==> config.mk <==
export PLATFORM = asap7
export DESIGN_NAME = pixel_cfg_serializer
export DESIGN_NICKNAME = d
export VERILOG_FILES = /design/src/rtl/pixel_cfg_pkg.sv /design/src/rtl/pixel_cfg_phase_cnt.sv /design/src/rtl/pixel_cfg_serializer.sv
export SDC_FILE = /design/constraint.sdc
export NUM_CORES = 1
export LEC_CHECK = 0
export ABC_AREA = 1
export BUFFER_PORTS_ARGS = -buffer_cell BUFx2_ASAP7_75t_R
export CORE_MARGIN = 0.75
export CORE_UTILIZATION = 45
export CORNER = BC
export CTS_BUF_LIST = BUFx4_ASAP7_75t_R BUFx8_ASAP7_75t_R
export DETAILED_ROUTE_END_ITERATION = 16
export GPL_TIMING_DRIVEN = 0
export PLACE_DENSITY = 0.7
export SLEW_MARGIN = 10
export SYNTH_ARGS = -nofsm -noshare
export SYNTH_HDL_FRONTEND = slang
export SYNTH_SLANG_ARGS = --single-unit
==> constraint.sdc <==
# times in ps, capacitances in fF
create_clock -name clkin -period 365 [get_ports clkin]
set_input_delay 36.5 -clock clkin [delete_from_list [all_inputs] [get_ports clkin]]
set_output_delay 36.5 -clock clkin [all_outputs]
set_load 0.5 [all_outputs]
==> src/rtl/pixel_cfg_pkg.sv <==
// pixel_cfg_pkg
// Shared definitions for the pixel configuration chain: the serializer state
// encoding and the default word width, serial half-period and latch length
// used by the serializer, the chain model and the pixel-config top level.
package pixel_cfg_pkg;

  typedef enum logic [2:0] {
    IDLE,
    SHIFT_LO,
    SHIFT_HI,
    LOAD,
    DONE
  } cfg_ser_state_t;

  localparam int CFG_DATA_W    = 32;
  localparam int CFG_SCLK_HALF = 2;
  localparam int CFG_LOAD_LEN  = 4;

endpackage

==> src/rtl/pixel_cfg_phase_cnt.sv <==
// pixel_cfg_phase_cnt
// Reloadable down-counter with a terminal-count flag. Loading N-1 on state
// entry makes tc rise in the N-th cycle of that state, so a state lasts
// exactly N cycles. The counter stops at zero instead of wrapping.
// Ports:
//   clkin    - block clock
//   rst      - synchronous active-high reset (count cleared)
//   load     - reload the counter with load_val this cycle
//   load_val - reload value (cycles in state minus one)
//   tc       - high while the count is zero
module pixel_cfg_phase_cnt #(
  parameter int W = 2
) (
  input  logic         clkin,
  input  logic         rst,
  input  logic         load,
  input  logic [W-1:0] load_val,
  output logic         tc
);

  logic [W-1:0] cnt;

  always_ff @(posedge clkin) begin
    if (rst) begin
      cnt <= '0;
    end else if (load) begin
      cnt <= load_val;
    end else if (cnt != '0) begin
      cnt <= cnt - W'(1);
    end
  end

  assign tc = (cnt == '0);

endmodule

==> src/rtl/pixel_cfg_serializer.sv <==
// pixel_cfg_serializer
// Parallel-to-serial driver for the pixel configuration chain. Words arrive
// over a valid/ready handshake and are shifted out MSB-first on a generated
// serial clock; after the last word of a frame a latch strobe is issued.
// Ports:
//   clkin    - block clock (divided pixel-config clock)
//   rst      - synchronous active-high reset, aborts any frame in progress
//   in_valid - in_data/in_last valid
//   in_ready - block can accept a word (only in IDLE)
//   in_data  - configuration word, bit DATA_W-1 shifted first
//   in_last  - word is the final word of the frame
//   sclk     - serial clock, the chain samples on its rising edge
//   sdata    - serial data, changes only on entry to SHIFT_LO
//   sload    - chain latch strobe, LOAD_LEN cycles
//   busy     - frame in progress
//   done     - one-cycle pulse at end of frame
module pixel_cfg_serializer
  import pixel_cfg_pkg::*;
#(
  parameter int DATA_W    = CFG_DATA_W,
  parameter int SCLK_HALF = CFG_SCLK_HALF,
  parameter int LOAD_LEN  = CFG_LOAD_LEN
) (
  input  logic              clkin,
  input  logic              rst,
  input  logic              in_valid,
  output logic              in_ready,
  input  logic [DATA_W-1:0] in_data,
  input  logic              in_last,
  output logic              sclk,
  output logic              sdata,
  output logic              sload,
  output logic              busy,
  output logic              done
);

  localparam int PH_W = $clog2(SCLK_HALF + 1);
  localparam int BC_W = $clog2(DATA_W);
  localparam int LD_W = $clog2(LOAD_LEN + 1);

  cfg_ser_state_t state, next_state;

  logic [DATA_W-1:0] shreg, shreg_next;
  logic [BC_W-1:0]   bitcnt, bitcnt_next;
  logic              last_q, last_next;
  logic              busy_next;
  logic              ph_load, ph_tc;
  logic              ld_load, ld_tc;

  // One counter times both shift half-periods; it is reloaded on every
  // entry into SHIFT_LO or SHIFT_HI.
  pixel_cfg_phase_cnt #(.W(PH_W)) u_phase_cnt (
    .clkin    (clkin),
    .rst      (rst),
    .load     (ph_load),
    .load_val (PH_W'(SCLK_HALF - 1)),
    .tc       (ph_tc)
  );

  pixel_cfg_phase_cnt #(.W(LD_W)) u_load_cnt (
    .clkin    (clkin),
    .rst      (rst),
    .load     (ld_load),
    .load_val (LD_W'(LOAD_LEN - 1)),
    .tc       (ld_tc)
  );

  always_ff @(posedge clkin) begin
    if (rst) begin
      state <= IDLE;
    end else begin
      state <= next_state;
    end
  end

  always_comb begin
    next_state  = state;
    shreg_next  = shreg;
    bitcnt_next = bitcnt;
    last_next   = last_q;
    busy_next   = busy;
    ph_load     = 1'b0;
    ld_load     = 1'b0;
    case (state)
      IDLE: begin
        if (in_valid) begin
          next_state  = SHIFT_LO;
          shreg_next  = in_data;
          bitcnt_next = BC_W'(DATA_W - 1);
          last_next   = in_last;
          busy_next   = 1'b1;
          ph_load     = 1'b1;
        end
      end
      SHIFT_LO: begin
        if (ph_tc) begin
          next_state = SHIFT_HI;
          ph_load    = 1'b1;
        end
      end
      SHIFT_HI: begin
        if (ph_tc) begin
          if (bitcnt != '0) begin
            shreg_next  = {shreg[DATA_W-2:0], 1'b0};
            bitcnt_next = bitcnt - BC_W'(1);
            next_state  = SHIFT_LO;
            ph_load     = 1'b1;
          end else if (last_q) begin
            next_state = LOAD;
            ld_load    = 1'b1;
          end else begin
            // Mid-frame word boundary: wait in IDLE with busy still set.
            next_state = IDLE;
          end
        end
      end
      LOAD: begin
        if (ld_tc) begin
          next_state = DONE;
        end
      end
      DONE: begin
        next_state = IDLE;
        busy_next  = 1'b0;
      end
      default: begin
        next_state = IDLE;
      end
    endcase
  end

  // Outputs are registered from the next state so that each output value
  // lines up exactly with the cycles spent in the corresponding state.
  always_ff @(posedge clkin) begin
    if (rst) begin
      shreg  <= '0;
      bitcnt <= '0;
      last_q <= 1'b0;
      busy   <= 1'b0;
      sclk   <= 1'b0;
      sdata  <= 1'b0;
      sload  <= 1'b0;
      done   <= 1'b0;
    end else begin
      shreg  <= shreg_next;
      bitcnt <= bitcnt_next;
      last_q <= last_next;
      busy   <= busy_next;
      sclk   <= (next_state == SHIFT_HI);
      sdata  <= ((next_state == SHIFT_LO) || (next_state == SHIFT_HI)) ?
                shreg_next[DATA_W-1] : 1'b0;
      sload  <= (next_state == LOAD);
      done   <= (next_state == DONE);
    end
  end

  assign in_ready = (state == IDLE) & ~rst;

endmodule

==> asap7_excerpts/config.mk <==
# Some lines of asap7/config.mk
# A value set with ?= is a default, which the design's own settings replace.
export DONT_USE_CELLS          = *x1p*_ASAP7* *xp*_ASAP7*
export DONT_USE_CELLS          += SDF* ICG*
export PLACE_DENSITY ?= 0.60
export MIN_ROUTING_LAYER       ?= M2
export MIN_CLK_ROUTING_LAYER   ?= M4
export MAX_ROUTING_LAYER       ?= M7
==> asap7_excerpts/tech.lef <==
# Some lines of asap7/lef/asap7_tech_1x_201209.lef
LAYER M2
  TYPE ROUTING ;
  DIRECTION HORIZONTAL ;
  WIDTH 0.018 ;
  PITCH 0.045 0.036 ;
END M2
LAYER M3
  TYPE ROUTING ;
  DIRECTION VERTICAL ;
  PITCH 0.036 ;
  WIDTH 0.018 ;
END M3
LAYER M4
  TYPE ROUTING ;
  DIRECTION HORIZONTAL ;
  PITCH 0.048 ;
  WIDTH 0.024 ;
END M4
LAYER M5
  TYPE ROUTING ;
  DIRECTION VERTICAL ;
  PITCH 0.048 ;
  WIDTH 0.024 ;
END M5
LAYER M6
  TYPE ROUTING ;
  DIRECTION HORIZONTAL ;
  PITCH 0.064 ;
  WIDTH 0.032 ;
END M6
LAYER M7
  TYPE ROUTING ;
  DIRECTION VERTICAL ;
  PITCH 0.064 ;
  WIDTH 0.032 ;
  TYPE ROUTING ;
  DIRECTION VERTICAL ;
END M7
# Some lines of asap7/lef/asap7sc7p5t_28_R_1x_220121a.lef
SITE asap7sc7p5t
  CLASS CORE ;
  SIZE 0.054 BY 0.270 ;
END asap7sc7p5t
==> asap7_excerpts/setRC.tcl <==
# Some lines of asap7/setRC.tcl
# Resistance in kohm and capacitance in fF, per um of wire. Final timing uses extracted values instead.
set_layer_rc -layer M2 -resistance 4.62311E-02 -capacitance 1.84542E-01
set_layer_rc -layer M3 -resistance 3.63251E-02 -capacitance 1.53955E-01
set_layer_rc -layer M4 -resistance 2.03083E-02 -capacitance 1.89434E-01
set_layer_rc -layer M5 -resistance 1.93005E-02 -capacitance 1.71593E-01
set_layer_rc -layer M6 -resistance 1.18619E-02 -capacitance 1.76146E-01
set_layer_rc -layer M7 -resistance 1.25311E-02 -capacitance 1.47030E-01
set_wire_rc -signal -resistance 3.23151E-02 -capacitance 1.73323E-01
set_wire_rc -clock -resistance 5.13971E-02 -capacitance 1.44549E-01
==> asap7_excerpts/cells.lib <==
/* An excerpt, not the whole library; the values are those that the flow read. Cells: for some kinds
   of gate, the type with the most total area after synthesis of the first run. It also covers part
   of the worst setup path after layout of the first run. Some of that path's arcs have their delay
   table, in full. Further tables are examples, with their first few index points only. Units and
   nominal conditions, the same in each file, are given once. Everything else is left out. */
/* asap7/lib/NLDM/asap7sc7p5t_AO_RVT_FF_nldm_211120.lib.gz */
library (asap7sc7p5t_AO_RVT_FF_nldm_211120) {
  delay_model : table_lookup;
  capacitive_load_unit (1,ff);
  leakage_power_unit : "1pW";
  time_unit : "1ps";
  voltage_unit : "1V";
  input_threshold_pct_fall : 50;
  input_threshold_pct_rise : 50;
  nom_temperature : 0;
  nom_voltage : 0.77;
  output_threshold_pct_fall : 50;
  output_threshold_pct_rise : 50;
  slew_lower_threshold_pct_fall : 10;
  slew_lower_threshold_pct_rise : 10;
  slew_upper_threshold_pct_fall : 90;
  slew_upper_threshold_pct_rise : 90;
  operating_conditions (PVT_0P77V_0C) {
    process : 1;
    temperature : 0;
    voltage : 0.77;
  }
  power_lut_template (power_template_7x7_x1) {
    variable_1 : input_transition_time;
    variable_2 : total_output_net_capacitance;
  }
  cell (AOI22x1_ASAP7_75t_R) {
    area : 0.1458;
    leakage_power () {
      value : 122.703;
    }
    pin (Y) {
      direction : output;
      function : "(!A1 * !B1) + (!A1 * !B2) + (!A2 * !B1) + (!A2 * !B2)";
      max_capacitance : 46.08;
      internal_power () {
        related_pin : "B2";
        when : "(!A1 * !A2 * B1)";
        rise_power (power_template_7x7_x1) {
          index_1 ("5, 10, 20");
          index_2 ("0.72, 1.44");
          values ( \
            "0.582733, 0.590136", \
            "0.571042, 0.578656", \
            "0.563474, 0.56732" \
          );
        }
      }
    }
    pin (A1) {
      direction : input;
      capacitance : 1.19891;
      rise_capacitance : 1.19891;
      fall_capacitance : 1.18192;
    }
    pin (A2) {
      direction : input;
      capacitance : 1.33496;
      rise_capacitance : 1.33496;
      fall_capacitance : 1.33453;
    }
    pin (B1) {
      direction : input;
      capacitance : 1.10319;
      rise_capacitance : 1.10246;
      fall_capacitance : 1.10319;
    }
    pin (B2) {
      direction : input;
      capacitance : 1.24856;
      rise_capacitance : 1.23395;
      fall_capacitance : 1.24856;
    }
  }
}
/* asap7/lib/NLDM/asap7sc7p5t_INVBUF_RVT_FF_nldm_220122.lib.gz */
library (asap7sc7p5t_INVBUF_RVT_FF_nldm_211120) {
  cell (INVx1_ASAP7_75t_R) {
    area : 0.04374;
    leakage_power () {
      value : 32.6162;
    }
    pin (Y) {
      direction : output;
      function : "!A";
      max_capacitance : 46.08;
    }
    pin (A) {
      direction : input;
      capacitance : 0.683716;
      rise_capacitance : 0.683678;
      fall_capacitance : 0.683716;
    }
  }
}
/* asap7/lib/NLDM/asap7sc7p5t_OA_RVT_FF_nldm_211120.lib.gz */
library (asap7sc7p5t_OA_RVT_FF_nldm_211120) {
  lu_table_template (delay_template_7x7_x1) {
    variable_1 : input_net_transition;
    variable_2 : total_output_net_capacitance;
  }
  cell (OAI21x1_ASAP7_75t_R) {
    area : 0.11664;
    pin (Y) {
      direction : output;
      function : "(!A1 * !A2) + (!B)";
      max_capacitance : 46.08;
      timing () {
        related_pin : "A1";
        timing_sense : negative_unate;
        timing_type : combinational;
        cell_fall (delay_template_7x7_x1) {
          index_1 ("5, 10, 20, 40, 80, 160, 320");
          index_2 ("0.72, 1.44, 2.88, 5.76, 11.52, 23.04, 46.08");
          values ( \
            "5.76011, 7.29546, 10.2493, 16.0363, 27.5401, 50.4655, 96.3125", \
            "6.50992, 8.20331, 11.2231, 17.0461, 28.5725, 51.5101, 97.3531", \
            "7.56468, 9.48916, 12.9308, 18.9553, 30.5535, 53.5439, 99.3023", \
            "8.97011, 11.4134, 15.4485, 22.4005, 34.5899, 57.5673, 103.347", \
            "10.5055, 13.7112, 18.9404, 27.3377, 41.3182, 65.6091, 111.536", \
            "11.6569, 15.9235, 22.8045, 33.9155, 51.1717, 79.2584, 127.177", \
            "11.543, 17.2271, 26.591, 41.3114, 63.7565, 98.2684, 155.139" \
          );
        }
      }
    }
    pin (A1) {
      direction : input;
      capacitance : 1.23921;
      rise_capacitance : 1.23921;
      fall_capacitance : 1.22492;
    }
    pin (A2) {
      direction : input;
      capacitance : 1.07892;
      rise_capacitance : 1.07761;
      fall_capacitance : 1.07892;
    }
    pin (B) {
      direction : input;
      capacitance : 1.37889;
      rise_capacitance : 1.37827;
      fall_capacitance : 1.37889;
    }
  }
}
/* asap7/lib/NLDM/asap7sc7p5t_SIMPLE_RVT_FF_nldm_211120.lib.gz */
library (asap7sc7p5t_SIMPLE_RVT_FF_nldm_250407) {
  lu_table_template (delay_template_7x7) {
    variable_1 : input_net_transition;
    variable_2 : total_output_net_capacitance;
  }
  cell (NAND2x1_ASAP7_75t_R) {
    area : 0.08748;
    cell_leakage_power : 73.0228;
    leakage_power () {
      value : 73.0228;
    }
    pin (Y) {
      direction : output;
      function : "(!A) + (!B)";
      max_capacitance : 46.08;
      timing () {
        related_pin : "B";
        timing_sense : negative_unate;
        timing_type : combinational;
        cell_rise (delay_template_7x7) {
          index_1 ("5, 10, 20, 40, 80, 160, 320");
          index_2 ("0.72, 1.44, 2.88, 5.76, 11.52, 23.04, 46.08");
          values ( \
            "6.22961, 8.31209, 12.2772, 19.9626, 35.14, 65.3641, 125.764", \
            "7.80387, 9.91639, 13.8902, 21.6295, 36.8554, 67.1283, 127.512", \
            "10.0462, 12.84, 17.2648, 25.0184, 40.2995, 70.6058, 131.058", \
            "13.3297, 16.99, 22.7989, 31.8865, 47.2529, 77.6117, 138.115", \
            "18.2496, 23.0692, 30.6842, 42.7136, 61.0688, 91.7357, 152.261", \
            "25.8527, 32.0535, 42.1948, 58.0262, 82.2779, 119.461, 180.477", \
            "38.1517, 46.3585, 59.5284, 80.5217, 112.785, 161.697, 236.168" \
          );
        }
      }
    }
    pin (A) {
      direction : input;
      capacitance : 1.07898;
      rise_capacitance : 1.07898;
      fall_capacitance : 1.04531;
    }
    pin (B) {
      direction : input;
      capacitance : 1.08055;
      rise_capacitance : 1.07894;
      fall_capacitance : 1.08055;
    }
  }
  cell (NOR2x1_ASAP7_75t_R) {
    area : 0.08748;
    cell_leakage_power : 45.8729;
    leakage_power () {
      value : 45.8729;
    }
    pin (Y) {
      direction : output;
      function : "(!A * !B)";
      max_capacitance : 46.08;
    }
    pin (A) {
      direction : input;
      capacitance : 1.08944;
      rise_capacitance : 1.05275;
      fall_capacitance : 1.08944;
    }
    pin (B) {
      direction : input;
      capacitance : 1.10419;
      rise_capacitance : 1.10419;
      fall_capacitance : 1.10223;
    }
  }
}
/* asap7/lib/NLDM/asap7sc7p5t_SEQ_RVT_FF_nldm_220123.lib */
library (asap7sc7p5t_SEQ_RVT_FF_nldm_220123) {
  power_lut_template (passive_power_template_7x1) {
    variable_1 : input_transition_time;
  }
  cell (DFFHQNx1_ASAP7_75t_R) {
    area : 0.2916;
    leakage_power () {
      value : 150.698;
    }
    pin (QN) {
      direction : output;
      function : "IQN";
      max_capacitance : 46.08;
    }
    pin (CLK) {
      direction : input;
      capacitance : 0.52201;
      rise_capacitance : 0.517449;
      fall_capacitance : 0.52201;
      internal_power () {
        when : "(!D * !QN)";
        fall_power (passive_power_template_7x1) {
          index_1 ("5, 10");
          values ( \
            "0.729938, 0.724046" \
          );
        }
      }
    }
    pin (D) {
      direction : input;
      capacitance : 0.62135;
      rise_capacitance : 0.62135;
      fall_capacitance : 0.619256;
    }
    ff (IQN,IQNN) {
      clocked_on : "CLK";
      next_state : "!D";
    }
  }
}
# == After elaboration in Yosys (flattened, before gate mapping) ==
# Index checks and enable logic that the tools add are counted.
# word_totals
register_bits,51
elab_cells,78
# classes
add_sub_neg,3
n_eq_ne,11
n_mux,30
n_bitwise,3
n_reduce_logical,17
# op_table
op,count
$mux W32,3
$pmux W32 S2,1
$mux W5,3
$eq A3 B2 Y1 const B,4
$mux W3,4
$pmux W3 S4,1
$mux W1,11
$pmux W5 S2,1
$reduce_bool A2 Y1,5
$mux W2,4
$eq A3 B1 Y1 const B,2
$eq A3 B3 Y1 const B,2
$logic_not A3 Y1,2
$ne A2 B2 Y1 const B,3
$reduce_or A2 Y1,3
$reduce_bool A5 Y1,1
$sub A5 B1 Y5 const B,1
$reduce_and A2 Y1,2
$reduce_and A4 Y1,1
$pmux W1 S3,1
$reduce_bool A3 Y1,1
$sub A3 B1 Y3 const B,1
$logic_not A2 Y1,1
$not A1 Y1,2
other kinds (4),4

# == Longest topological paths before layout ==
# Gate-level depths: netlist of the first run.
# depth
ltp_word,8
ltp_mapped,9
depth_no_buf,8

# == Cells and area by module ==
# Synthesis of the first run repeated with hierarchy kept, for this count alone.
# unflattened
cells_unflattened,295
hier_area_um2,38.477
# modules_own_cells
module,n_inst,cells_per_inst,area_per_inst_um2
pixel_cfg_serializer,1,264,34.525
pixel_cfg_phase_cnt at u_load_cnt,1,18,2.377
pixel_cfg_phase_cnt at u_phase_cnt,1,13,1.575

# == Least setup slack after synthesis of the first run ==
# OpenSTA, ideal clock, no wires.
# synth_timing
path_type,register -> register
startpoint,register state[1]
endpoint,register shreg[5]
setup_ps,14.3
arrival_ps,193.5
required_time_ps,350.7
path_slack_ps,157.2
path_stages_with_launch,10
n_path_buf,1
period_less_slack_ps,207.8
cell_sequence,DFFHQNx1 AND2x2 NAND2x2 NOR2x2 INVx2 OAI21x1 INVx3 BUFx3 NAND2x1 AOI21x1
# synth_via
elab_chain_len,3
elab_cells_between_ends,8
classes_between,eq/ne: 4; mux: 1; reduce/logical: 3
# synth_rtl
element,line,source
"start, declared",pixel_cfg_serializer.sv:41,"cfg_ser_state_t state, next_state;"
"start signal, assigned",pixel_cfg_serializer.sv:72,state <= next_state;
$eq A3 B2 Y1 or $logic_not A3 Y1 (tied branches),pixel_cfg_serializer.sv:84,case (state)
$ne A2 B2 Y1 (no line) or $reduce_bool A2 Y1 (tied branches),-,
$reduce_and A4 Y1 (no line),-,
"end signal, assigned",pixel_cfg_serializer.sv:145,shreg <= shreg_next;
"end, declared",pixel_cfg_serializer.sv:43,"logic [DATA_W-1:0] shreg, shreg_next;"
# Parallel ways exist; a longest one is shown, timed or not.
# A chain may end at the register's enable or synchronous reset.

# == Worst setup path in the final report of the first run ==
# layout_timing
startpoint,register state[2]
endpoint,register shreg[7]
# The elaborated chain is that of the path after synthesis.

# == Use of the excerpt's cells after synthesis of the first run ==
# synth_cells_by_type
lib_cell,count,total_area_um2
DFFHQNx1,50,14.580
AOI22x1,32,4.666
NAND2x1,46,4.024
INVx1,52,2.274
NOR2x1,16,1.400
OAI21x1,7,0.816
types not in the excerpt (18),84,8.821
all cells,287,36.581

# == Worst setup path after layout of the first run, arc by arc ==
# Loads are pin plus wire capacitance. Wire resistance can move a delay away from a plain table lookup.
# layout_path_start
path_type,register -> register
launch_clock_arrival_ps,43.6
# layout_path_arcs
lib_cell,arc,edge_in_out,wire_delay_in_ps,in_slew_ps,fanout,load_cap_fF,cell_delay_ps
DFFHQNx1,CLK to QN,rise to fall,0.0,21.4,5,6.54,56.2
NAND2x1,A to Y,fall to rise,1.4,44.2,2,2.70,25.0
NOR2x1,B to Y,rise to fall,0.2,28.6,4,4.03,20.5
NAND2x1,B to Y,fall to rise,0.2,31.3,3,3.67,22.6
OAI21x1,A1 to Y,rise to fall,0.3,29.5,6,7.62,24.1
INVx3,A to Y,fall to rise,0.6,42.3,8,8.86,21.4
BUFx3,A to Y,rise to rise,0.2,28.9,10,12.46,27.2
NAND2x1,B to Y,rise to fall,3.0,31.0,1,1.42,11.1
AOI21x1,A1 to Y,fall to rise,0.1,14.5,1,0.86,9.1
# layout_path_end
arrival_ps,266.8
required_time_ps,397.9
path_slack_ps,131.1

==> flow_summary.json, run 1 <==
{
  "core.rowCount": 33,
  "async_flop_share": 0,
  "criticalPathCategory": "flip-flop to flip-flop",
  "crit_path_frequent_cell": "NAND2x1",
  "first_pass_iters": 2,
  "grt_usage": 0.0673,
  "worst_ep_arrival_time_ps": 267,
  "power.total_w": 0.000505,
  "crit_required_ps": 398,
  "syn_inst": 287,
  "fmax_mhz": 4280,
  "worst-path-max-fanout": 10,
  "area_delta_synth_final_pct": 15.5,
  "crit_path_start_kind": "flip-flop",
  "status": "complete, no violations",
  "grt_pass1_wl_um": 986,
  "die_y_um": 10.5,
  "drtIter0Drc": 38,
  "synth_flop_cell": "DFFHQNx1",
  "dieArea_um2": 111,
  "hold_viol_final": 0,
  "min_period_ps": 234,
  "end_kind": "flip-flop",
  "grt_pass1_vias": 2408,
  "crit_chain": "NAND2x1, NOR2x1, NAND2x1, OAI21x1, INVx3, BUFx3, NAND2x1, AOI21x1",
  "min_period_over_period": 0.641,
  "post_drt_via_cell_ratio": 5.85,
  "cp_top_family": "simple AND/OR/NAND/NOR gates",
  "cts_buffers": 5,
  "avgSynthCellArea_um2": 0.127,
  "maxCapViolCount": 0,
  "hold_path.class": "primary input to flip-flop",
  "wl_per_cell_um": 1.40,
  "p_leak_nw": 23.8,
  "grt.busiest_layer": "M2",
  "cts_post_setup_buffers_inserted": 0,
  "grt_max_degree": 16,
  "synth_area_leader_cell": "DFFHQNx1",
  "use_m2": 0.149,
  "slew_headroom": 0.836,
  "cp_slowest_stage_delay_ps": 56,
  "worst_pin_slew_ps": 52.3,
  "utilization": 0.529,
  "cts_resized": 0,
  "grt_overflow": 0,
  "core_um2": 79.9,
  "clockBufferDepth": 2,
  "synth_top_cell_area_share": 0.399,
  "ir_worst_vdd_mv": 2.78,
  "synth_seq_area_share": 0.399,
  "clk_pin_slew_ps": 23,
  "path_buf_inv": 2,
  "final_layout_size_suffix_gt1_frac": 0.236,
  "clock_latency_ps": 44,
  "place.gp.congestion": 0.525,
  "m3_usage": 0.140,
  "ant_nets": 0,
  "syn_area_um2": 36.6,
  "port_buffers": 40,
  "maxSlewViolCount": 0,
  "cts-root-buf": "BUFx4",
  "clock_sinks": 50,
  "synth.area.top_cells": "DFFHQNx1 40%, AOI22x1 13%, AOI21x1 11%",
  "synth_nets": 323,
  "yosys_warnings": 1,
  "wirelength_um": 561,
  "setup_violations": 0,
  "htreeDepth": 2,
  "finalSetupTns_ps": 0,
  "synthDistinctLibCells": 24,
  "skew_ps": 3.62,
  "critPathSlowestCell": "DFFHQNx1",
  "fin_nets": 370,
  "via_count": 2346,
  "ys_ff_latch": 50,
  "antenna_cells": 0,
  "rsz0062_at_grt": "false",
  "synthTopCellsByCount": "52 x INVx1, 50 x DFFHQNx1, 46 x NAND2x1",
  "ctsHoldBuffers": 0,
  "die_w_um": 10.5,
  "nFillCells": 449,
  "dp_hpwl_um": 430,
  "p_per_area_nw_per_um2": 11900,
  "yosysMostFrequentCell": "INVx1",
  "m4_usage": 0.0180,
  "drc": 0,
  "initial_core_util": 0.458,
  "ios": 42,
  "cts_tree": "done"
}
[worst paths after layout]
check | start | end | slack [ps] | cells after the start
worst max-delay path | state[2]$_SDFF_PP0_ | shreg[7]$_SDFFE_PP0P_ | 131 | 8
worst min-delay path | in_data[12] | shreg[12]$_SDFFE_PP0P_ | 5 | 3
worst max register to register | state[2]$_SDFF_PP0_ | shreg[7]$_SDFFE_PP0P_ | 131 | 8
worst min register to register | bitcnt[3]$_SDFFE_PP0P_ | bitcnt[3]$_SDFFE_PP0P_ | 45 | 1
[sequential cells by signal, indices dropped and copies added (netlist names)]
| name | count |
|---|---|
| sdata | 1 |
| sclk | 1 |
| busy | 1 |
| u_phase_cnt.cnt | 2 |
| state | 3 |
| last_q | 1 |
| shreg | 32 |
| bitcnt | 5 |
| u_load_cnt.cnt | 3 |
| sload | 1 |
[per-stage QoR]
step | instance area (µm²) | setup slack, ps | hold WS (ps) | cells
finish | 42.3 | 131 | 5.25 | 401
global route | 42.3 | 121 | 3.68 | 401
CTS | 42.3 | 133 | 4.97 | 401
detailed placement | 41.4 | 137 | 43.8 | 393
global placement | 41.4 | 138 | 43.6 | 393
floorplan | 36.6 | 157 | 39.4 | 287
[metal layers]
| layer | vias up | routed length [µm] |
|---|---|---|
| M4 | 32 | 21 |
| M6 | 0 | 0 |
| M3 | 69 | 281 |
| M7 | - | 0 |
| M1 | 1016 | - |
| M5 | 0 | 15 |
| M2 | 1229 | 241 |
[worst reg2reg max path: cells and delay by family (launching register included)]
| family | cells | stage delay [ps] |
|---|---|---|
| AOI/OAI and AO/OA | 2 | 34 |
| buffers and inverters | 2 | 49 |
| DFF | 1 | 56 |
| and+or+nand+nor | 4 | 84 |
[logic make-up after synthesis]
group,Yosys count,synth area share
DFF,50,0.399
and+or+nand+nor,80,0.203
buffers and inverters,69,0.0984
xor gates and xnor gates,1,0.00438
AOI/OAI and AO/OA,87,0.296
[cell type report]
type,count,area (µm²),share of cell area
Multi-Input combinational cell,168,18.4,0.435
Sequential cell,50,14.6,0.345
Timing Repair Buffer,40,2.92,0.0690
Inverter,54,2.41,0.0569
Tap cell,66,1.92,0.0455
Buffer,15,1.20,0.0283
Clock buffer,6,0.685,0.0162
Clock inverter,2,0.146,0.00345
[power breakdown]
part	internal, W	switching (W)
Clock	0.0000481	0.0000690
Combinational	0.0000542	0.0000892
Sequential	0.000233	0.0000106
[cells in the final DEF, fill, tap and decap left out, drive strengths merged]
| cell | instances |
|---|---|
| INV | 56 |
| NOR3 | 2 |
| DFFHQN | 50 |
| AOI21 | 36 |
| BUF | 61 |
| AND3 | 5 |
| OR2 | 1 |
| OA21 | 6 |
| NAND2 | 47 |
| NOR2 | 17 |
| AND2 | 4 |
| AND4 | 1 |
| AOI22 | 32 |
| XOR2 | 1 |
| NAND3 | 2 |
| AO21 | 6 |
| OR3 | 1 |
| OAI21 | 7 |
Power figures use the tool's default switching activity.
==> inputs of run 2 (changes only) <==
--- a/config.mk
+++ b/config.mk
@@ -13,7 +13,7 @@
 export CTS_BUF_LIST = BUFx4_ASAP7_75t_R BUFx8_ASAP7_75t_R
 export DETAILED_ROUTE_END_ITERATION = 16
 export GPL_TIMING_DRIVEN = 0
-export PLACE_DENSITY = 0.7
+export PLACE_DENSITY = 0.72
 export SLEW_MARGIN = 10
 export SYNTH_ARGS = -nofsm -noshare
 export SYNTH_HDL_FRONTEND = slang
==> constraint.sdc (replaced) <==
# times in ps, capacitances in fF
create_clock -name clkin -period 210 [get_ports clkin]
set_input_delay 21 -clock clkin [delete_from_list [all_inputs] [get_ports clkin]]
set_output_delay 21 -clock clkin [all_outputs]
set_load 0.5 [all_outputs]
==> run 2 against run 1 <==
Effect of this change:
- routed wire length increased by 4.5%
- register-to-register slack got worse by 120 ps
- via count up 8.9%
- cell area grew 7.0%
- power is 78% higher
- worst setup slack worse by 120 ps
- count of clock-buffer cells in the layout did not move
- clock skew is 1.2 ps lower
- final cell count increased by 9.5%
- non-clock buffer count up 38
- fmax is 17% higher
- largest cell class unchanged
==> flow_summary.json, run 2 (synthesis gave the netlist of run 1 again) <==
{
  "p_leak_nw": 26.1,
  "final_layout_size_suffix_gt1_frac": 0.322,
  "maxSlewViolCount": 0,
  "pre_cts_slack_ps": -16.4,
  "grt_pass1_vias": 2538,
  "dp_hpwl_um": 430,
  "rsz0062_at_grt": "false",
  "core_um2": 79.9,
  "crit_required_ps": 242,
  "wirelength_um": 586,
  "grt_pass1_wl_um": 1030,
  "r2r-end": "shreg[19]$_SDFFE_PP0P_",
  "grt_overflow": 0,
  "finalSetupTns_ps": 0,
  "worstHoldStart": "in_data[11]",
  "clk_pin_slew_ps": 22,
  "place.gp.congestion": 0.527,
  "hold_viol_final": 0,
  "ios": 42,
  "via_count": 2554,
  "criticalPathCategory": "flip-flop to flip-flop",
  "min_period_ps": 200,
  "htreeDepth": 2,
  "r2r_slack_ps": 10,
  "first_pass_iters": 4,
  "grt_usage": 0.0703,
  "dieArea_um2": 111,
  "r2r_start": "state[2]$_SDFF_PP0_",
  "stdcell_count": 439,
  "slew_headroom": 0.843,
  "crit_path_start_kind": "flip-flop",
  "drtIter0Drc": 36,
  "post_drt_via_cell_ratio": 5.82,
  "worst_pin_slew_ps": 50.2,
  "layout_common_cells": "84 x BUFx2, 52 x INVx1, 47 x DFFHQNx1, 46 x NAND2x1, 36 x AOI21x1",
  "regMostFlops": "shreg",
  "min_period_over_period": 0.951,
  "min_path_cells": 4,
  "antenna_cells": 0,
  "dp.cells": 393,
  "hold_path.class": "primary input to flip-flop",
  "wl_per_cell_um": 1.33,
  "worst_ep_arrival_time_ps": 232,
  "fmax_mhz": 5010,
  "cts_buffers": 5,
  "grt_max_degree": 16,
  "skew_ps": 2.39,
  "nFillCells": 429,
  "ant_nets": 0,
  "ir_worst_vdd_mv": 4.96,
  "rr_worst_depth": 8,
  "setup_slack_ps": 10.4,
  "setup_violations": 0,
  "final_common_cell": "BUFx2",
  "worstHoldEndpoint": "shreg[11]$_SDFFE_PP0P_",
  "core.rowCount": 33,
  "status": "complete, no violations",
  "cts-root-buf": "BUFx4",
  "initial_core_util": 0.458,
  "clockBufferDepth": 2,
  "drc": 0,
  "reg_top3": "shreg: 32 flops, bitcnt: 5 flops",
  "fin_nets": 408,
  "maxCapViolCount": 0,
  "end_kind": "flip-flop",
  "area_delta_synth_final_pct": 23.6,
  "p_per_area_nw_per_um2": 19800,
  "die_w_um": 10.5,
  "largest_reg_flops": 32,
  "cts_tree": "done",
  "die_y_um": 10.5,
  "clock_latency_ps": 43,
  "worst-path-max-fanout": 10,
  "clock_sinks": 50,
  "port_buffers": 40
}
run 2: changes by cell type in the layout (fill, tap and decap cells not counted):
cell      delta
INVx3        +2
INVx4        -1
DFFHQNx1     -3
DFFHQNx2     +3
BUFx2       +32
BUFx4f       +2
BUFx3        +4
INVx2        -1
run 2: how the worst max path moves through the flow:
stage | from | end | slack, ps | cells past startpoint
4_1_cts | state[2]$_SDFF_PP0_ | shreg[19]$_SDFFE_PP0P_ | 1 | 8
3_5_place_dp | state[2]$_SDFF_PP0_ | shreg[18]$_SDFFE_PP0P_ | -16 | 8
2_1_floorplan | state[1]$_SDFF_PP0_ | shreg[5]$_SDFFE_PP0P_ | 2 | 9
5_1_grt | state[2]$_SDFF_PP0_ | shreg[21]$_SDFFE_PP0P_ | 3 | 8
3_3_place_gp | state[1]$_SDFF_PP0_ | shreg[5]$_SDFFE_PP0P_ | -18 | 9
6_report | state[2]$_SDFF_PP0_ | shreg[19]$_SDFFE_PP0P_ | 10 | 8
run 2: metrics by stage:
stage	total power [W]	util	hold slack (ps)	instance area (µm²)
finish	0.000897	0.566	1.70	45.2
detailed placement	0.000689	0.519	38.3	41.4
global placement	0.000688	0.519	38.2	41.4
floorplan	0.000650	-	23.9	36.6
CTS	0.000899	0.562	1.43	44.9
global route	0.000927	0.566	0.755	45.2
run 2: layout make-up:
class / count / area (µm²) / share of cell area
Buffer: 15 / 1.25 / 0.0277
Clock buffer: 6 / 0.685 / 0.0152
Clock inverter: 2 / 0.146 / 0.00322
Inverter: 54 / 2.41 / 0.0532
Multi-Input combinational cell: 168 / 18.4 / 0.407
Sequential cell: 50 / 14.6 / 0.323
Tap cell: 66 / 1.92 / 0.0426
Timing Repair Buffer: 78 / 5.77 / 0.128
run 2: where the power goes:
part / switching [W] / internal, W
combinational: 0.000161 / 0.000110
sequential: 0.0000173 / 0.000406
clock: 0.000119 / 0.0000841
run 2: critical path, cell delays in order, from the launching register on:
cell and delay (ps):
DFFHQNx2 51, NAND2x1 20, NOR2x1 19, NAND2x1 21
OAI21x1 14, INVx3 16, BUFx4f 24, NAND2x1 10
AOI21x1 9
run 2: repair_timing:
| action | CTS | global route |
|---|---|---|
| endpoints found under the setup margin | 30 | 31 |
| setup buffers | 3 | 3 |
| endpoints found under the hold margin | 32 | 0 |
| hold buffers | 32 | 0 |
| gates resized for setup | 3 | 2 |
| pin swaps | 0 | 1 |
run 2: per-layer routing:
layer,vias to the layer above,wire [µm],global-route usage,part of all wire
M1,1092,-,-,-
M2,1337,242,0.148,0.41
M3,94,294,0.150,0.50
M4,31,29,0.0206,0.049
M5,0,19,0.0214,0.032
M6,0,0,0,0
M7,-,0,0,0
==> inputs of run 3 (changes only) <==
--- a/config.mk
+++ b/config.mk
@@ -5,7 +5,6 @@
 export SDC_FILE = /design/constraint.sdc
 export NUM_CORES = 1
 export LEC_CHECK = 0
-export ABC_AREA = 1
 export BUFFER_PORTS_ARGS = -buffer_cell BUFx2_ASAP7_75t_R
 export CORE_MARGIN = 0.75
 export CORE_UTILIZATION = 45
@@ -14,6 +13,7 @@
 export DETAILED_ROUTE_END_ITERATION = 16
 export GPL_TIMING_DRIVEN = 0
 export PLACE_DENSITY = 0.72
+export SKIP_CTS_REPAIR_TIMING = 1
 export SLEW_MARGIN = 10
 export SYNTH_ARGS = -nofsm -noshare
 export SYNTH_HDL_FRONTEND = slang
==> run 3 against run 2 <==
Effect of this change:
- sequential power is essentially flat
- utilization shrank 3.1 points
- sequential share of layout area grew 1.2 points
- clock skew grew 1.3 ps
- first-iteration DRC count grew 14%
- highest routed layer unchanged
==> flow_summary.json, run 3 <==
{
  "status": "complete, no violations",
  "via_count": 2651,
  "die_y_um": 10.7,
  "synth-compound-area-share": 0.270,
  "min_period_over_period": 0.908,
  "hold_viol_final": 0,
  "p_switching_w": 0.000255,
  "async_flop_share": 0,
  "worst_pin_slew_ps": 50.7,
  "worst-path-max-fanout": 10,
  "synthDistinctLibCells": 27,
  "critPathSlowestCell": "DFFHQNx1",
  "cts_buffers": 5,
  "core.rowCount": 33,
  "crit_chain": "AND5x1, OR4x1, BUFx6f, BUFx12f, BUFx12f, OAI22x1, OA21x2",
  "layout_common_cells": "78 x INVx1, 54 x BUFx2, 50 x DFFHQNx1, 35 x AND3x1, 35 x OA21x2",
  "r2r_start": "bitcnt[1]$_SDFFE_PP0P_",
  "maxCapViolCount": 0,
  "avgSynthCellArea_um2": 0.122,
  "finalSetupTns_ps": 0,
  "switching_share": 0.306,
  "synth_area_leader_cell": "DFFHQNx1",
  "syn_inst": 309,
  "power.clock.fraction": 0.235,
  "grt_max_degree": 16,
  "rr_worst_depth": 7,
  "maxSlewViolCount": 0,
  "path_depth": 7,
  "final_common_cell": "INVx1",
  "cts_tree": "done",
  "clk_pin_slew_ps": 24,
  "cts-root-buf": "BUFx4",
  "first_pass_iters": 4,
  "utilization": 0.535,
  "synth_nets": 345,
  "place.gp.congestion": 0.527,
  "yosys.area_share.adder": 0,
  "wirelength_um": 652,
  "synth_comb_area_leader": "compound AO/OA/AOI/OAI gates",
  "clock_latency_ps": 44,
  "setup_violations": 0,
  "placed_area_um2": 42.7,
  "synth_seq_area_share": 0.386,
  "path_buf_inv": 3,
  "drtIter0Drc": 41,
  "ir_worst_vdd_mv": 4.79,
  "core_um2": 81.3,
  "area_delta_synth_final_pct": 15.3,
  "p_per_area_nw_per_um2": 19200,
  "antenna_cells": 0,
  "end_kind": "flip-flop",
  "crit_path_start_kind": "flip-flop",
  "cp_slowest_stage_delay_ps": 47,
  "critPathLaunch": "bitcnt[1]$_SDFFE_PP0P_",
  "initial_core_util": 0.464,
  "worst_ep_arrival_time_ps": 227,
  "grt_pass1_wl_um": 1090,
  "clockBufferDepth": 2,
  "htreeDepth": 2,
  "grt_usage": 0.0742,
  "hold_path.class": "primary input to flip-flop",
  "synth_top_cell_area_share": 0.386,
  "port_buffers": 41,
  "rsz0062_at_grt": "false",
  "synth_xor_area_frac": 0,
  "wl_per_cell_um": 1.53,
  "critPathCapture": "shreg[2]$_SDFFE_PP0P_",
  "yosysMostFrequentCell": "INVx1",
  "yosys_warnings": 1,
  "cp_top_family": "simple AND/OR/NAND/NOR gates",
  "min_period_ps": 191,
  "p_int_w": 0.000579,
  "fin_nets": 394,
  "criticalPathCategory": "flip-flop to flip-flop",
  "dp.cells": 416,
  "largest_reg_flops": 32,
  "ys_ff_latch": 50,
  "fmax_mhz": 5240,
  "p_leak_nw": 26.6,
  "stdcell_area_um2": 43.5,
  "r2r_slack_ps": 19,
  "drc": 0,
  "seqPwrFrac": 0.508,
  "reg_top3": "shreg: 32 flops, bitcnt: 5 flops",
  "synthTopCellsByCount": "78 x INVx1, 50 x DFFHQNx1, 35 x AND3x1, 35 x OA21x2, 30 x OAI22x1",
  "synth.area.top_cells": "DFFHQNx1 39%, OAI22x1 12%, OA21x2 9.5%",
  "crit_required_ps": 246,
  "yosys.area_share.simple": 0.180,
  "crit_path_frequent_cell": "BUFx12f",
  "dieArea_um2": 114,
  "clock_sinks": 50,
  "die_w_um": 10.7,
  "post_drt_via_cell_ratio": 6.24,
  "dp_hpwl_um": 471,
  "r2r-end": "shreg[2]$_SDFFE_PP0P_",
  "slew_headroom": 0.842,
  "grt_overflow": 0,
  "p_comb_frac": 0.257,
  "skew_ps": 3.73,
  "ios": 42,
  "final_layout_size_suffix_gt1_frac": 0.343,
  "syn_area_um2": 37.8,
  "regMostFlops": "shreg",
  "synth_flop_cell": "DFFHQNx1",
  "ant_nets": 0,
  "stdcell_count": 425,
  "grt_pass1_vias": 2551
}
-- run 3: cell types whose count changed after synthesis, moves of 4 or more --
cell,before,now
OR3x1,1,6
OAI22x1,0,30
AO21x1,6,1
OR4x1,0,4
AND3x1,5,35
OA21x2,6,35
NOR2x1,16,5
AOI21x1,36,5
OA211x2,0,7
INVx1,52,78
NAND2x1,46,9
BUFx6f,1,5
OAI21x1,7,1
AOI22x1,32,2
-- run 3: cell families (layout without fill, tap and decap cells) --
| logic type | after synthesis | in the layout |
|---|---|---|
| simple gates | 74 | 74 |
| flops | 50 | 50 |
| compound gates | 83 | 83 |
| buf+inv | 102 | 152 |
-- run 3: power groups by stage --
| stage | Clock, W | Sequential (W) | Combinational, W |
|---|---|---|---|
| global placement | 0 | 0.000437 | 0.000213 |
| floorplan | 0 | 0.000435 | 0.000180 |
| detailed placement | 0 | 0.000437 | 0.000214 |
| finish | 0.000196 | 0.000423 | 0.000214 |
| CTS | 0.000199 | 0.000423 | 0.000214 |
| global route | 0.000209 | 0.000425 | 0.000225 |
-- run 3: routing by layer --
metal	GRT usage	up-vias	wire length (µm)
M7	0	-	0
M6	0	0	0
M5	0.0293	0	25
M4	0.0152	30	49
M3	0.141	143	308
M2	0.178	1356	269
M1	-	1122	-
-- run 3: final cells by class --
cell class | count | area (µm²)
Timing Repair Buffer | 42 | 3.06
Clock buffer | 6 | 0.612
Fill cell | 455 | 37.8
Clock inverter | 2 | 0.160
Buffer | 24 | 2.77
Inverter | 78 | 3.41
Sequential cell | 50 | 14.6
Multi-Input combinational cell | 157 | 17.0
Tap cell | 66 | 1.92
-- run 3: worst min-delay path by stage --
stage / cells after the start / startpoint / to / slack [ps]
after floorplan: 1 / in_last / last_q$_SDFFE_PP0P_ / 32
after global placement: 2 / in_last / last_q$_SDFFE_PP0P_ / 44
after detailed placement: 2 / in_last / last_q$_SDFFE_PP0P_ / 44
after CTS: 2 / in_last / last_q$_SDFFE_PP0P_ / -4
after global routing: 4 / in_data[11] / shreg[11]$_SDFFE_PP0P_ / 1
final: 4 / in_data[14] / shreg[14]$_SDFFE_PP0P_ / 0.1
-- run 3: worst register-to-register path, stage delays in order (launching register included) --
cell	delay (ps)
DFFHQNx1	47
AND5x1	25
OR4x1	29
BUFx6f	17
BUFx12f	17
BUFx12f	17
OAI22x1	13
OA21x2	19
-- run 3: metrics by stage --
stage	setup WS, ps	total power (W)	hold slack (ps)
after floorplan	29.4	0.000615	32.1
after global placement	20.6	0.000650	44.1
after detailed placement	20.7	0.000651	44.3
after CTS	23.0	0.000837	-4.46
after global routing	14.3	0.000859	1.37
final	19.3	0.000834	0.142
